<file path="src/rtl/writeback_queue_if.sv">
// writeback_queue_if: groups the load/ALU result handshakes, the register-file
// write beat, the occupancy count and, when WBQ_BYPASS_EN is defined, the
// operand-fetch lookup ports of writeback_queue.
// The master modport is the queue side and the slave modport is the
// surrounding core and register file.
interface writeback_queue_if #(
  parameter int DEPTH = 4,
  parameter int XLEN  = 32
);
  localparam int CNT_W = $clog2(DEPTH) + 1;

  // load result path
  logic            ld_valid;
  logic            ld_ready;
  logic [4:0]      ld_rd;
  logic [XLEN-1:0] ld_data;

  // ALU result path
  logic            alu_valid;
  logic            alu_ready;
  logic [4:0]      alu_rd;
  logic [XLEN-1:0] alu_data;

  // register file write beat
  logic            reg_wr;
  logic [4:0]      wr_rd;
  logic [XLEN-1:0] wr_data;
  logic            rf_ready;

  // occupancy
  logic [CNT_W-1:0] pending_cnt;

`ifdef WBQ_BYPASS_EN
  // operand-fetch lookup
  logic [4:0]      rs1;
  logic [4:0]      rs2;
  logic            byp1_hit;
  logic            byp2_hit;
  logic [XLEN-1:0] byp1_data;
  logic [XLEN-1:0] byp2_data;
`endif

  modport master (
    input  ld_valid, ld_rd, ld_data,
    output ld_ready,
    input  alu_valid, alu_rd, alu_data,
    output alu_ready,
    output reg_wr, wr_rd, wr_data,
    input  rf_ready,
    output pending_cnt
`ifdef WBQ_BYPASS_EN
    ,
    input  rs1, rs2,
    output byp1_hit, byp2_hit, byp1_data, byp2_data
`endif
  );

  modport slave (
    output ld_valid, ld_rd, ld_data,
    input  ld_ready,
    output alu_valid, alu_rd, alu_data,
    input  alu_ready,
    input  reg_wr, wr_rd, wr_data,
    output rf_ready,
    input  pending_cnt
`ifdef WBQ_BYPASS_EN
    ,
    output rs1, rs2,
    input  byp1_hit, byp2_hit, byp1_data, byp2_data
`endif
  );

endinterface

</file>
<file path="src/rtl/writeback_queue.sv">
// writeback_queue: in-order write-back FIFO between the ALU/load result
// paths and the register file. Up to two results are accepted per cycle
// (load older than ALU), writes to x0 are swallowed, and the head entry is
// offered to the register file as a reg_wr beat under rf_ready.
// Optional feature macro: WBQ_BYPASS_EN adds the rs1/rs2 lookup that returns
// the youngest pending value for a source register.
module writeback_queue #(
  parameter int DEPTH = 4,
  parameter int XLEN  = 32
) (
  input  logic clock,
  input  logic reset,
  writeback_queue_if.master bus
);
  localparam int PTR_W = $clog2(DEPTH);
  localparam int CNT_W = PTR_W + 1;

  // pointer / occupancy state
  logic [PTR_W-1:0] rd_ptr_reg, rd_ptr_next;
  logic [PTR_W-1:0] wr_ptr_reg, wr_ptr_next;
  logic [CNT_W-1:0] count_reg, count_next;

  // entry storage, flattened out of the per-entry generate blocks
  logic [4:0]      entry_rd   [DEPTH];
  logic [XLEN-1:0] entry_data [DEPTH];

  // handshake and push/pop decode
  logic             ld_fire, alu_fire;
  logic             ld_push, alu_push;
  logic [1:0]       num_push;
  logic [PTR_W-1:0] alu_slot;
  logic             head_valid;
  logic             pop;

  // Readiness looks only at the registered count, so a pop in the same
  // cycle never frees space; the ALU must leave room for a concurrent load.
  assign bus.ld_ready  = !reset && (count_reg <= CNT_W'(DEPTH - 1));
  assign bus.alu_ready = !reset && (bus.ld_valid ? (count_reg <= CNT_W'(DEPTH - 2))
                                                 : (count_reg <= CNT_W'(DEPTH - 1)));

  assign ld_fire  = bus.ld_valid  && bus.ld_ready;
  assign alu_fire = bus.alu_valid && bus.alu_ready;
  // x0 writes complete the handshake but never occupy an entry
  assign ld_push  = ld_fire  && (bus.ld_rd  != 5'd0);
  assign alu_push = alu_fire && (bus.alu_rd != 5'd0);
  assign num_push = {1'b0, ld_push} + {1'b0, alu_push};
  // the ALU result lands just behind the load when both are enqueued
  assign alu_slot = wr_ptr_reg + PTR_W'(ld_push);

  assign head_valid = (count_reg != '0);
  assign pop        = head_valid && bus.rf_ready;

  // Per-entry storage: each slot captures the load or the ALU result when
  // the write pointer (or the slot behind it) selects it.
  for (genvar gi = 0; gi < DEPTH; gi++) begin : g_entry
    logic [4:0]      rd_reg;
    logic [XLEN-1:0] data_reg;
    logic            ld_we;
    logic            alu_we;

    assign ld_we  = ld_push  && (wr_ptr_reg == PTR_W'(gi));
    assign alu_we = alu_push && (alu_slot   == PTR_W'(gi));

    // capture an incoming result into this slot; reset empties it
    always_ff @(posedge clock or posedge reset) begin
      if (reset) begin
        rd_reg   <= '0;
        data_reg <= '0;
      end else if (ld_we) begin
        rd_reg   <= bus.ld_rd;
        data_reg <= bus.ld_data;
      end else if (alu_we) begin
        rd_reg   <= bus.alu_rd;
        data_reg <= bus.alu_data;
      end
    end

    assign entry_rd[gi]   = rd_reg;
    assign entry_data[gi] = data_reg;
  end

  // next pointers and count from this cycle's pushes and pop
  always_comb begin
    wr_ptr_next = wr_ptr_reg + PTR_W'(num_push);
    rd_ptr_next = rd_ptr_reg + PTR_W'(pop);
    count_next  = count_reg + CNT_W'(num_push) - CNT_W'(pop);
  end

  // pointer and count registers
  always_ff @(posedge clock or posedge reset) begin
    if (reset) begin
      rd_ptr_reg <= '0;
      wr_ptr_reg <= '0;
      count_reg  <= '0;
    end else begin
      rd_ptr_reg <= rd_ptr_next;
      wr_ptr_reg <= wr_ptr_next;
      count_reg  <= count_next;
    end
  end

  // present the head entry as the write beat; zeros while empty
  always_comb begin
    bus.reg_wr  = head_valid;
    bus.wr_rd   = '0;
    bus.wr_data = '0;
    if (head_valid) begin
      bus.wr_rd   = entry_rd[rd_ptr_reg];
      bus.wr_data = entry_data[rd_ptr_reg];
    end
  end

  assign bus.pending_cnt = count_reg;

`ifdef WBQ_BYPASS_EN
  // Walk occupied entries oldest to youngest so the last match wins; only
  // registered entries are searched, so this cycle's pushes are invisible.
  function automatic logic [XLEN:0] lookup(input logic [4:0] rs);
    logic [XLEN:0]    result;
    logic [PTR_W-1:0] idx;
    result = '0;
    for (int i = 0; i < DEPTH; i++) begin
      idx = rd_ptr_reg + PTR_W'(i);
      if ((CNT_W'(i) < count_reg) && (rs != 5'd0) && (entry_rd[idx] == rs)) begin
        result = {1'b1, entry_data[idx]};
      end
    end
    return result;
  endfunction

  // answer both operand lookups from the pending entries
  always_comb begin
    {bus.byp1_hit, bus.byp1_data} = lookup(bus.rs1);
    {bus.byp2_hit, bus.byp2_data} = lookup(bus.rs2);
  end
`endif

endmodule

</file>
<file path="src/flat_wrapper.sv">
// flat-port wrapper written by rule: the top's interface ports become plain ports
module writeback_queue_flat 
#(
  parameter int DEPTH = 4,
  parameter int XLEN  = 32
)
  (clock, reset, bus_ld_valid, bus_ld_rd, bus_ld_data, bus_ld_ready, bus_alu_valid, bus_alu_rd, bus_alu_data, bus_alu_ready, bus_reg_wr, bus_wr_rd, bus_wr_data, bus_rf_ready, bus_pending_cnt);
  writeback_queue_if #(.DEPTH(DEPTH), .XLEN(XLEN)) bus_i ();
  input  logic clock;
  input  logic reset;
  input wire logic [$bits(bus_i.ld_valid)-1:0] bus_ld_valid;
  input wire logic [$bits(bus_i.ld_rd)-1:0] bus_ld_rd;
  input wire logic [$bits(bus_i.ld_data)-1:0] bus_ld_data;
  output wire logic [$bits(bus_i.ld_ready)-1:0] bus_ld_ready;
  input wire logic [$bits(bus_i.alu_valid)-1:0] bus_alu_valid;
  input wire logic [$bits(bus_i.alu_rd)-1:0] bus_alu_rd;
  input wire logic [$bits(bus_i.alu_data)-1:0] bus_alu_data;
  output wire logic [$bits(bus_i.alu_ready)-1:0] bus_alu_ready;
  output wire logic [$bits(bus_i.reg_wr)-1:0] bus_reg_wr;
  output wire logic [$bits(bus_i.wr_rd)-1:0] bus_wr_rd;
  output wire logic [$bits(bus_i.wr_data)-1:0] bus_wr_data;
  input wire logic [$bits(bus_i.rf_ready)-1:0] bus_rf_ready;
  output wire logic [$bits(bus_i.pending_cnt)-1:0] bus_pending_cnt;
  assign bus_i.ld_valid = bus_ld_valid;
  assign bus_i.ld_rd = bus_ld_rd;
  assign bus_i.ld_data = bus_ld_data;
  assign bus_ld_ready = bus_i.ld_ready;
  assign bus_i.alu_valid = bus_alu_valid;
  assign bus_i.alu_rd = bus_alu_rd;
  assign bus_i.alu_data = bus_alu_data;
  assign bus_alu_ready = bus_i.alu_ready;
  assign bus_reg_wr = bus_i.reg_wr;
  assign bus_wr_rd = bus_i.wr_rd;
  assign bus_wr_data = bus_i.wr_data;
  assign bus_i.rf_ready = bus_rf_ready;
  assign bus_pending_cnt = bus_i.pending_cnt;
  writeback_queue #(.DEPTH(DEPTH), .XLEN(XLEN)) u_core (.clock(clock), .reset(reset), .bus(bus_i));
endmodule
</file>
<file path="config.mk">
export PLATFORM = ihp-sg13g2
export DESIGN_NAME = writeback_queue_flat
export DESIGN_NICKNAME = d
export VERILOG_FILES = /design/src/rtl/writeback_queue_if.sv /design/src/rtl/writeback_queue.sv /design/src/flat_wrapper.sv
export SDC_FILE = /design/constraint.sdc
export NUM_CORES = 1
export LEC_CHECK = 0
export BUFFER_PORTS_ARGS = -buffer_cell sg13g2_buf_2
export CAP_MARGIN = 20
export CORE_MARGIN = 20
export CORE_UTILIZATION = 35
export CTS_CLUSTER_DIAMETER = 150
export CTS_CLUSTER_SIZE = 7
export DETAILED_ROUTE_END_ITERATION = 10
export PLACE_DENSITY = 0.63
export SYNTH_ARGS = -nofsm -noshare
export SYNTH_HDL_FRONTEND = slang
export SYNTH_SLANG_ARGS = --single-unit
</file>
<file path="constraint.sdc">
create_clock -name clock -period 3.2 [get_ports clock]
set_input_delay 0.32 -clock clock [delete_from_list [all_inputs] [get_ports clock]]
set_output_delay 0.32 -clock clock [all_outputs]
set_load 0.01 [all_outputs]
</file>
==> load_flow_metrics.sql, run 1 <==
INSERT INTO impl_metrics (metric_group, metric, value, unit) VALUES
('sta', 'setup_tns_final', '0', 'ns'),
('setup_path', 'worst-path-max-fanout', '7', ''),
('power', 'switching_share', '23.1', '%'),
('drt', 'metal4_length', '383', 'um'),
('global_route', 'globalRoute.totalOverflow', '0', ''),
('global_route', 'antenna_found_initial', '0', ''),
('floorplan', 'floorplan_die_area', '64900', 'um2'),
('drt', 'routed-wl-metal3', '16500', 'um'),
('drt', 'drt.antenna.violating_nets', '0', ''),
('power', 'power.share.combinational', '31.8', '%'),
('setup_path', 'arrival', '1.78', 'ns'),
('status', 'outcome', 'complete, but fails checks', ''),
('sta', 'number_of_max_fanout_violations_in_the_final_report', '1', ''),
('global_route', 'grt_pass1_vias', '6438', ''),
('job', 'maxCapViolCount', '0', ''),
('drt', 'dr.pass1.iters', '4', ''),
('power', 'irDropWorstVdd', '4.73', 'mV'),
('setup_path', 'timing_worst_setup_path_type', 'reg2out', ''),
('setup_path', 'critPathCaptureType', 'primary output', ''),
('floorplan', 'die_x', '255', 'um'),
('yosys', 'synth_fp_nets', '713', ''),
('yosys', 'yosys-top-cells-area', 'sg13g2_dfrbpq_1, sg13g2_mux2_1, sg13g2_mux4_1, sg13g2_and2_1, sg13g2_buf_8', ''),
('status', 'violations', 'max-fanout violations', ''),
('clock_tree', 'cts_setup_buffers', '0', ''),
('sta', 'setup_viol', '0', ''),
('drt', 'detail_route.wl_per_cell', '39.8', 'um'),
('power', 'power.sequential.fraction', '45.6', '%'),
('placed_design', 'dp_worst_setup_slack', '0.944', 'ns'),
('min_path', 'worst_hold_path_type', 'in2reg', ''),
('final_layout', 'flip_flop_count_of_the_largest_register_all_copies_and_words_added', '128', ''),
('setup_path', 'crit_required', '2.88', 'ns'),
('global_route', 'globalRouteTotalUtil', '6.87', '%'),
('power', 'internal-power', '7.34', 'mW'),
('sta', 'fmax', '0.476', 'GHz'),
('power', 'power.net_switching', '2.21', 'mW'),
('final_layout', 'final_core_util', '41.0', '%'),
('yosys', 'yosys_warnings', '1', ''),
('yosys', 'synth_most_common_cell', 'sg13g2_mux2_1', ''),
('yosys', 'yosys.cell_types.count', '33', ''),
('floorplan', 'io_pins', '122', ''),
('power', 'share_clk_of_total_power', '22.6', '%'),
('floorplan', 'dieHeight', '255', 'um'),
('floorplan', 'core.rowCount', '56', ''),
('setup_path', 'crit_path_start_kind', 'flip-flop', ''),
('floorplan', 'tap_cell_count', '0', ''),
('power', 'pwr_density_cell', '514', 'nW/um2'),
('clock_tree', 'cts.hold.buffers_added', '0', ''),
('placed_design', 'gp_congestion', '0.523', ''),
('clock_tree', 'clock_buffers_created_by_tritoncts', '49', ''),
('drt', 'routed-via-count', '5601', ''),
('final_layout', 'num_antenna_cells', '0', ''),
('clock_tree', 'cts.repair.resized', '0', ''),
('yosys', 'syn-cell-area', '16100', 'um2'),
('sta', 'finalHoldViolations', '0', ''),
('clock_tree', 'clk_transition_reported_paths', '0.02', 'ns'),
('yosys', 'postSynthAreaPerCell', '25.4', 'um2'),
('power', 'power.static_leakage', '1810', 'nW'),
('final_layout', 'post_route_cells_drive_above_1_share', '23.7', '%'),
('yosys', 'synth.ff_latch_count', '155', ''),
('clock_tree', 'cts_tree', 'built', ''),
('placed_design', 'port_buffers', '121', ''),
('sta', 'drv_slew', '0', ''),
('clock_tree', 'clock_sinks', '155', ''),
('clock_tree', 'cts_buffer_depth', '3', ''),
('sta', 'slew-limit-headroom', '74.2', '%'),
('floorplan', 'core_area', '45300', 'um2'),
('yosys', 'post-synth-top-area-cell', 'sg13g2_dfrbpq_1', ''),
('drt', 'detail_route.drc_violations', '0', ''),
('sta', 'final_period_minus_worst_setup_slack', '2.10', 'ns'),
('sta', 'final.setup_skew', '0.0355', 'ns'),
('clock_tree', 'clkLatencyLatePin', '0.39', 'ns');
[power by group through the flow]
stage                     clock network (mW)  logic [mW]  registers (mW)
after floorplan                            0        2.41            4.23
after global placement                     0        3.08            4.38
after detailed placement                   0        3.09            4.39
after CTS                               2.18        3.11            4.37
after global routing                    2.29        3.30            4.44
final                                   2.16        3.04            4.36
[path summary, 6_finish.rpt]
check                                          startpoint                             end  slack [ns]  depth (start not counted)
max                                  u_core.rd_ptr_reg[1]                 bus_wr_data[13]        1.10                          5
min                                          bus_rf_ready            u_core.rd_ptr_reg[1]        0.18                          3
max reg2reg                     u_core.bus.pending_cnt[0]  u_core.g_entry[1].data_reg[11]        1.10                          8
min reg2reg                u_core.g_entry[3].data_reg[15]  u_core.g_entry[3].data_reg[15]        0.31                          1
max in group asynchronous                           reset  u_core.g_entry[1].data_reg[14]        2.02                          5
min in group asynchronous                           reset            u_core.rd_ptr_reg[0]        0.39                          2
[worst max-delay path, stage by stage, from the launching register on]
cell and delay [ns]:
sg13g2_dfrbpq_1 0.32, sg13g2_buf_1 0.25, sg13g2_buf_1 0.32, sg13g2_mux4_1 0.32, sg13g2_and2_1 0.09, sg13g2_buf_2 0.08
[area by class of cell]
cell class,count,area (um2)
Sequential cell,155,7590
Clock buffer,49,1500
Inverter,3,16.3
Clock inverter,5,27.2
Timing Repair Buffer,208,1750
Multi-Input combinational cell,424,7680
Fill cell,2664,26700
[logic make-up (layout without fill, tap and decap cells)]
logic type                Yosys count  after routing  share of synthesized area (%)
muxes                             333            333                           42.1
and+or+nand+nor                    74             74                           4.24
buffers and inverters              55            265                           5.30
DFF                               155            155                           47.1
xor gates and xnor gates            6              6                          0.540
AOI/OAI and AO/OA                  11             11                          0.708
[per-stage QoR]
| step | area (um2) | std cells | total power [mW] |
|---|---|---|---|
| floorplan | 16100 | 634 | 6.64 |
| global placement | 17000 | 790 | 7.46 |
| detailed placement | 17000 | 790 | 7.48 |
| CTS | 18600 | 844 | 9.65 |
| global route | 18600 | 844 | 10.0 |
| finish | 18600 | 844 | 9.55 |
[placed cells by master (no fill, tap or decap), drive strengths merged, types with 6 or more instances in the layout]
cell and n:
inv 8, nor2 8, dfrbpq 155, buf 257, and2 39, nor2b 7, mux2 296, nand2 6
mux4 37
[per-layer routing]
metal / part of all wire, % / vias to the layer above / GRT usage, %
Metal5: 0 / - / 0
Metal2: 50 / 2636 / 15.5
Metal3: 49 / 46 / 12.3
Metal1: - / 2919 / -
Metal4: 1.1 / 0 / 0
No activity file was read; power rests on OpenSTA's default activity.
==> run 2, diff against run 1 <==
clock period = 1.9 ns   (was 3.2 ns; I/O delays follow)
==> run 2 against run 1 <==
Effect of this change:
- the run still ends with max-fanout violations unresolved
- via count is 0.16% higher
- combinational power increased by 73%
- critical endpoint is now bus_wr_data[21]
- sequential share of layout area fell by 0.72 points
- wire length fell by 1.4%
- first-iteration DRC count fell by 14%
- core utilization up 0.73 points
==> load_flow_metrics.sql, run 2 (synthesis results as in run 1) <==
INSERT INTO impl_metrics (metric_group, metric, value, unit) VALUES
('status', 'outcome', 'complete, but fails checks', ''),
('status', 'violations', 'max-fanout violations', ''),
('drt', 'drt-initial-drc-count', '198', ''),
('drt', 'detail_route.drc_violations', '0', ''),
('drt', 'vias_per_instance', '6.47', ''),
('setup_path', 'crit_required', '1.71', 'ns'),
('setup_path', 'arrival', '1.49', 'ns'),
('drt', 'dr.pass1.iters', '4', ''),
('floorplan', 'core.rowCount', '56', ''),
('global_route', 'grt_pass1_wl', '49600', 'um'),
('setup_path', 'worst_path_largest_cell_delay', '0.22', 'ns'),
('placed_design', 'gp_congestion', '0.518', ''),
('sta', 'drv_slew', '0', ''),
('floorplan', 'dieHeight', '255', 'um'),
('sta', 'final.setup_skew', '0.0159', 'ns'),
('min_path', 'worst_hold_path_type', 'in2reg', ''),
('sta', 'setup_viol', '0', ''),
('clock_tree', 'clk_root_buffer_cell', 'sg13g2_buf_8', ''),
('drt', 'drt.antenna.violating_nets', '0', ''),
('drt', 'routed-via-count', '5610', ''),
('floorplan', 'tap_cell_count', '0', ''),
('clock_tree', 'clock_buffers_created_by_tritoncts', '49', ''),
('placed_design', 'port_buffers', '121', ''),
('power', 'pwr_density_cell', '859', 'nW/um2'),
('setup_path', 'path_cells', 'buf_1 -> or3_2 -> buf_1 -> buf_1 -> and2_1 -> buf_2', ''),
('sta', 'slew-limit-headroom', '88.5', '%'),
('setup_path', 'critPathCaptureType', 'primary output', ''),
('global_route', 'globalRoute.totalOverflow', '0', ''),
('final_layout', 'num_antenna_cells', '0', ''),
('floorplan', 'floorplan_die_area', '64900', 'um2'),
('global_route', 'antenna_found_initial', '0', ''),
('drt', 'wl', '33100', 'um'),
('sta', 'fmax', '0.594', 'GHz'),
('power', 'power.static_leakage', '1800', 'nW'),
('setup_path', 'total_buffers_and_inverters_traversed_by_the_critical_path', '4', ''),
('final_layout', 'n_fill_cell', '2647', ''),
('sta', 'final_period_minus_worst_setup_slack', '1.68', 'ns'),
('job', 'maxCapViolCount', '0', ''),
('floorplan', 'io_pins', '122', ''),
('drt', 'detail_route.wl_per_cell', '38.2', 'um'),
('power', 'power', '16.2', 'mW'),
('final_layout', 'mostFrequentLayoutCell', 'sg13g2_mux2_1', ''),
('sta', 'tightestPinTransition', '0.289', 'ns'),
('clock_tree', 'cts-htree-levels', '5', ''),
('clock_tree', 'cts.hold.buffers_added', '0', ''),
('final_layout', 'highest_count_cells_in_the_layout_ignoring_fill_and_taps', 'sg13g2_mux2_1, sg13g2_dfrbpq_1, sg13g2_buf_2', ''),
('clock_tree', 'cts_tree', 'built', ''),
('setup_path', 'crit_top_cell', 'sg13g2_buf_1', ''),
('final_layout', 'flip_flop_count_of_the_largest_register_all_copies_and_words_added', '128', ''),
('clock_tree', 'clock_sinks', '155', ''),
('placed_design', 'dp.final_hpwl', '25200', 'um'),
('floorplan', 'floorplan.initialDensity', '35.6', '%'),
('setup_path', 'cpLargestDelayFamily', 'buffers and inverters', ''),
('final_layout', 'finish.net_count', '943', ''),
('setup_path', 'worst-path-max-fanout', '8', ''),
('sta', 'rsz0062_at_grt', 'false', ''),
('floorplan', 'die_x', '255', 'um'),
('power', 'irDropWorstVdd', '6.97', 'mV'),
('clock_tree', 'cts_buffer_depth', '3', ''),
('clock_tree', 'clkLatencyLatePin', '0.38', 'ns'),
('setup_path', 'crit_path_start_kind', 'flip-flop', ''),
('global_route', 'grt_pass1_vias', '6362', ''),
('final_layout', 'area.growth.synth_to_final', '17.2', '%'),
('setup_path', 'timing_worst_setup_path_type', 'reg2out', ''),
('final_layout', 'post_route_cells_drive_above_1_share', '26.3', '%'),
('global_route', 'grt_max_degree', '17', ''),
('clock_tree', 'clk_transition_reported_paths', '0.03', 'ns'),
('sta', 'number_of_max_fanout_violations_in_the_final_report', '1', ''),
('setup_path', 'crit_slowest_cell', 'sg13g2_or3_2', ''),
('sta', 'finalHoldViolations', '0', ''),
('global_route', 'globalRouteTotalUtil', '6.79', '%'),
('sta', 'post-route-period-util', '88.6', '%'),
('floorplan', 'core_area', '45300', 'um2'),
('sta', 'setup_tns_final', '0', 'ns');
-- run 2: changes by cell type in the layout (fill, tap and decap cells not counted) --
cell,before,now
sg13g2_buf_2,133,149
sg13g2_buf_8,33,39
sg13g2_buf_4,0,5
sg13g2_buf_1,75,71
sg13g2_inv_1,8,7
sg13g2_inv_2,0,1
-- run 2: report_power, final --
part / total (mW) / internal [mW] / switching [mW]
clock: 3.65 / 2.50 / 1.15
combinational: 5.27 / 3.28 / 1.98
sequential: 7.32 / 6.69 / 0.624
-- run 2: final timing paths --
kind,from,end,slack (ns),cells past startpoint
worst max-delay path,u_core.bus.pending_cnt[0],bus_wr_data[21],0.22,6
worst min-delay path,bus_rf_ready,u_core.rd_ptr_reg[1],0.06,3
worst max register to register,u_core.bus.pending_cnt[2],u_core.g_entry[1].data_reg[31],0.24,8
worst min register to register,u_core.g_entry[0].data_reg[27],u_core.g_entry[0].data_reg[27],0.31,1
max in group asynchronous,reset,u_core.g_entry[3].data_reg[7],1.16,5
min in group asynchronous,reset,u_core.g_entry[1].data_reg[27],0.15,2
-- run 2: repair_timing --
action                                  CTS  global route
endpoints found under the setup margin    0             8
resized for setup                         0             1
setup buffers                             0             0
-- run 2: layout make-up --
cell class	count	area, um2	share of cell area, %
clock buffers	49	1500	7.96
clock inverters	5	27.2	0.144
inverters	3	18.1	0.0960
multi-input cells	424	7680	40.6
flip-flops and latches	155	7590	40.2
repair buffers	231	2080	11.0
-- run 2: worst reg2reg max path, delay by kind of cell, from the launching register on --
family	cells	stage delay [ns]
AO/OA/AOI/OAI	1	0.16
buffers and inverters	2	0.28
multiplexers	1	0.21
flip-flops	1	0.22
AND/OR/NAND/NOR	4	0.67
-- run 2: layer usage --
metal | vias to the layer above | GRT usage [%] | wire, um
Metal1 | 2969 | - | -
Metal2 | 2622 | 16.0 | 17200
Metal3 | 19 | 11.6 | 15800
Metal4 | 0 | 0.0201 | 132
Metal5 | - | 0 | 0
-- run 2: stage by stage --
stage	hold WS, ns	setup slack (ns)	utilization (%)	instances	cell area (um2)
3_5_place_dp	0.309	0.197	38.3	813	17400
6_report	0.0624	0.216	41.7	867	18900
3_3_place_gp	0.309	0.221	38.3	813	17400
5_1_grt	0.0580	0.0618	41.7	867	18900
4_1_cts	0.0381	0.0775	41.7	867	18900
2_1_floorplan	0.298	0.156	-	634	16100
==> run 3, diff against run 2 <==
ABC_AREA = 1   (was default)
==> run 3 against run 2 <==
Effect of this change:
- the run still ends with max-fanout violations unresolved
- register-to-register slack is essentially flat
- setup slack lost 0.068 ns
- final cell count grew 70%
- critical path depth grew 1
- wire length grew 15%
==> load_flow_metrics.sql, run 3 <==
INSERT INTO impl_metrics (metric_group, metric, value, unit) VALUES
('setup_path', 'worst-path-max-fanout', '8', ''),
('yosys', 'yosysSeqAreaShare', '46.1', '%'),
('global_route', 'globalRouteTotalUtil', '7.72', '%'),
('drt', 'drt.antenna.violating_nets', '0', ''),
('floorplan', 'core.rowCount', '56', ''),
('sta', 'drv_slew', '0', ''),
('placed_design', 'gp_congestion', '0.514', ''),
('job', 'maxCapViolCount', '0', ''),
('placed_design', 'dp.final_hpwl', '30200', 'um'),
('final_layout', 'final-seq-area', '7590', 'um2'),
('clock_tree', 'clock_buffers_created_by_tritoncts', '49', ''),
('yosys', 'netlist_top_cells_count', 'sg13g2_a21oi_1, sg13g2_o21ai_1, sg13g2_nand2_1', ''),
('clock_tree', 'cts_buffer_depth', '3', ''),
('setup_path', 'crit_top_cell', 'sg13g2_buf_2', ''),
('setup_path', 'total_buffers_and_inverters_traversed_by_the_critical_path', '5', ''),
('sta', 'hold_slack', '0.0538', 'ns'),
('clock_tree', 'clk_transition_reported_paths', '0.03', 'ns'),
('setup_path', 'crit_required', '1.71', 'ns'),
('setup_path', 'path_cells', 'inv_1 -> nand3b_1 -> inv_2 -> buf_2 -> buf_4 -> a21oi_1 -> buf_2', ''),
('setup_path', 'critical_path.reg2reg.endpoint', 'u_core.g_entry[0].data_reg[12]', ''),
('yosys', 'synth.ff_latch_count', '155', ''),
('floorplan', 'floorplan.initialDensity', '36.0', '%'),
('setup_path', 'worst_path_largest_cell_delay', '0.21', 'ns'),
('sta', 'post-route-period-util', '92.2', '%'),
('yosys', 'yosys.cell_types.count', '23', ''),
('setup_path', 'arrival', '1.56', 'ns'),
('clock_tree', 'cts_tree', 'built', ''),
('setup_path', 'crit_slowest_cell', 'sg13g2_dfrbpq_1', ''),
('placed_design', 'port_buffers', '121', ''),
('drt', 'drt-initial-drc-count', '359', ''),
('setup_path', 'reg2reg_setup_slack', '0.23', 'ns'),
('setup_path', 'worst_setup_path_start', 'u_core.bus.pending_cnt[1]', ''),
('final_layout', 'area_occupied_by_multi_input_gates', '7050', 'um2'),
('final_layout', 'post_route_cells_drive_above_1_share', '14.7', '%'),
('drt', 'routed-via-count', '8698', ''),
('clock_tree', 'cts.repair.resized', '0', ''),
('final_layout', 'mostFrequentLayoutCell', 'sg13g2_a21oi_1', ''),
('min_path', 'worst_hold_path_type', 'in2reg', ''),
('drt', 'detail_route.wl_per_cell', '25.8', 'um'),
('setup_path', 'reg2reg_depth', '11', ''),
('sta', 'finalHoldViolations', '0', ''),
('yosys', 'postSynthAreaPerCell', '13.6', 'um2'),
('global_route', 'grt_pass1_vias', '8786', ''),
('drt', 'vias_per_instance', '5.88', ''),
('yosys', 'synth_fp_nets', '1290', ''),
('floorplan', 'floorplan_die_area', '66000', 'um2'),
('setup_path', 'cpLargestDelayFamily', 'buffers and inverters', ''),
('drt', 'detail_route.drc_violations', '0', ''),
('floorplan', 'dieHeight', '257', 'um'),
('yosys', 'synth_most_common_cell', 'sg13g2_a21oi_1', ''),
('global_route', 'grt_pass1_wl', '58900', 'um'),
('final_layout', 'area.growth.synth_to_final', '18.4', '%'),
('clock_tree', 'cts.hold.buffers_added', '0', ''),
('setup_path', 'timing.critical_path.depth', '7', ''),
('global_route', 'globalRoute.totalOverflow', '0', ''),
('power', 'pwr_density_cell', '791', 'nW/um2'),
('sta', 'slew-limit-headroom', '90.1', '%'),
('sta', 'number_of_max_fanout_violations_in_the_final_report', '1', ''),
('sta', 'fmax', '0.571', 'GHz'),
('yosys', 'post-synth-top-area-cell', 'sg13g2_dfrbpq_1', ''),
('clock_tree', 'cts_setup_buffers', '0', ''),
('yosys', 'yosys_warnings', '1', ''),
('clock_tree', 'clkLatencyLatePin', '0.37', 'ns'),
('setup_path', 'crit_path_start_kind', 'flip-flop', ''),
('final_layout', 'num_antenna_cells', '0', ''),
('sta', 'tightestPinTransition', '0.248', 'ns'),
('sta', 'final_period_minus_worst_setup_slack', '1.75', 'ns'),
('status', 'outcome', 'complete, but fails checks', ''),
('sta', 'setup_viol', '0', ''),
('power', 'irDropWorstVdd', '15.6', 'mV'),
('sta', 'rsz0062_at_grt', 'false', ''),
('status', 'violations', 'max-fanout violations', ''),
('floorplan', 'io_pins', '122', ''),
('sta', 'setup_tns_final', '0', 'ns'),
('yosys', 'yosys-top-cells-area', 'sg13g2_dfrbpq_1, sg13g2_a21oi_1, sg13g2_o21ai_1, sg13g2_nand2_1, sg13g2_nor2_1', ''),
('power', 'power.static_leakage', '1740', 'nW'),
('global_route', 'antenna_found_initial', '0', ''),
('final_layout', 'highest_count_cells_in_the_layout_ignoring_fill_and_taps', 'sg13g2_a21oi_1, sg13g2_o21ai_1, sg13g2_nand2_1', ''),
('drt', 'wl', '38200', 'um'),
('global_route', 'grt_max_degree', '17', ''),
('final_layout', 'n_fill_cell', '2926', ''),
('setup_path', 'endpoint', 'bus_wr_data[24]', ''),
('drt', 'dr.pass1.iters', '4', ''),
('setup_path', 'timing_worst_setup_path_type', 'reg2out', ''),
('clock_tree', 'clk_root_buffer_cell', 'sg13g2_buf_8', ''),
('final_layout', 'finish.net_count', '1554', ''),
('yosys', 'syn-instance-count', '1211', ''),
('clock_tree', 'cts-htree-levels', '5', ''),
('setup_path', 'critPathCaptureType', 'primary output', ''),
('yosys', 'yosys_most_used_dff', 'sg13g2_dfrbpq_1', ''),
('yosys', 'synth_largest_type_area_fraction', '46.1', '%'),
('clock_tree', 'clock_sinks', '155', ''),
('yosys', 'syn-cell-area', '16500', 'um2'),
('sta', 'final.setup_skew', '0.00664', 'ns'),
('floorplan', 'core_area', '45800', 'um2'),
('setup_path', 'worstReg2RegStart', 'u_core.bus.pending_cnt[2]', ''),
('floorplan', 'die_x', '257', 'um'),
('final_layout', 'flip_flop_count_of_the_largest_register_all_copies_and_words_added', '128', ''),
('floorplan', 'tap_cell_count', '0', '');
[run 3: worst register-to-register path, delay by kind of cell, from the launching register on]
kind | cells | stage delay (ns)
AOI/OAI and AO/OA | 2 | 0.13
buffers and inverters | 4 | 0.61
DFF | 1 | 0.22
and+or+nand+nor | 5 | 0.59
[run 3: through the flow]
stage / cells / util, % / total power [mW] / worst slack (ns) / cell area [um2]
after CTS: 1478 / 42.6 / 15.5 / 0.0283 / 19500
final: 1478 / 42.6 / 15.4 / 0.148 / 19500
after global placement: 1424 / 39.2 / 11.7 / 0.317 / 18000
after floorplan: 1211 / - / 10.0 / 0.156 / 16500
after global routing: 1478 / 42.6 / 16.3 / 0.00681 / 19500
after detailed placement: 1424 / 39.2 / 11.8 / 0.248 / 18000
[run 3: per-layer routing]
metal / track usage, % / part of all wire [%] / routed length, um / vias to the layer above
Metal1: - / - / - / 4643
Metal5: 0 / 0 / 0 / -
Metal3: 12.9 / 46 / 17700 / 118
Metal2: 18.4 / 52 / 19700 / 3937
Metal4: 0.106 / 1.9 / 724 / 0
[run 3: power breakdown]
group	switching [mW]	total (mW)	internal, mW
Combinational	2.91	4.71	1.80
Sequential	0.456	7.07	6.61
Clock	1.16	3.66	2.50
[run 3: how the worst min path moves through the flow]
stage | startpoint | to | slack [ns] | cells past startpoint
after floorplan | u_core.g_entry[1].data_reg[0] | u_core.g_entry[1].data_reg[0] | 0.28 | 2
after global placement | u_core.g_entry[1].data_reg[28] | u_core.g_entry[1].data_reg[28] | 0.29 | 2
after detailed placement | u_core.g_entry[1].data_reg[21] | u_core.g_entry[1].data_reg[21] | 0.29 | 2
after CTS | bus_alu_data[20] | u_core.g_entry[0].data_reg[20] | 0.02 | 3
after global routing | bus_alu_rd[2] | u_core.g_entry[3].rd_reg[2] | 0.02 | 3
final | bus_alu_data[16] | u_core.g_entry[3].data_reg[16] | 0.05 | 3
[run 3: final cells by class]
cell class	instances	area share [%]
inverters	129	3.67
clock inverters	5	0.140
repair buffers	307	13.4
clock buffers	49	7.71
multi-input cells	833	36.1
flip-flops and latches	155	38.9
[run 3: kinds of logic (layout without fill, tap and decap cells)]
family	after synthesis	after routing	synth area share, %
AO/OA/AOI/OAI	487	487	26.9
AND/OR/NAND/NOR	339	339	15.3
buffers and inverters	223	490	11.1
flip-flops	155	155	46.1
XOR/XNOR	7	7	0.617
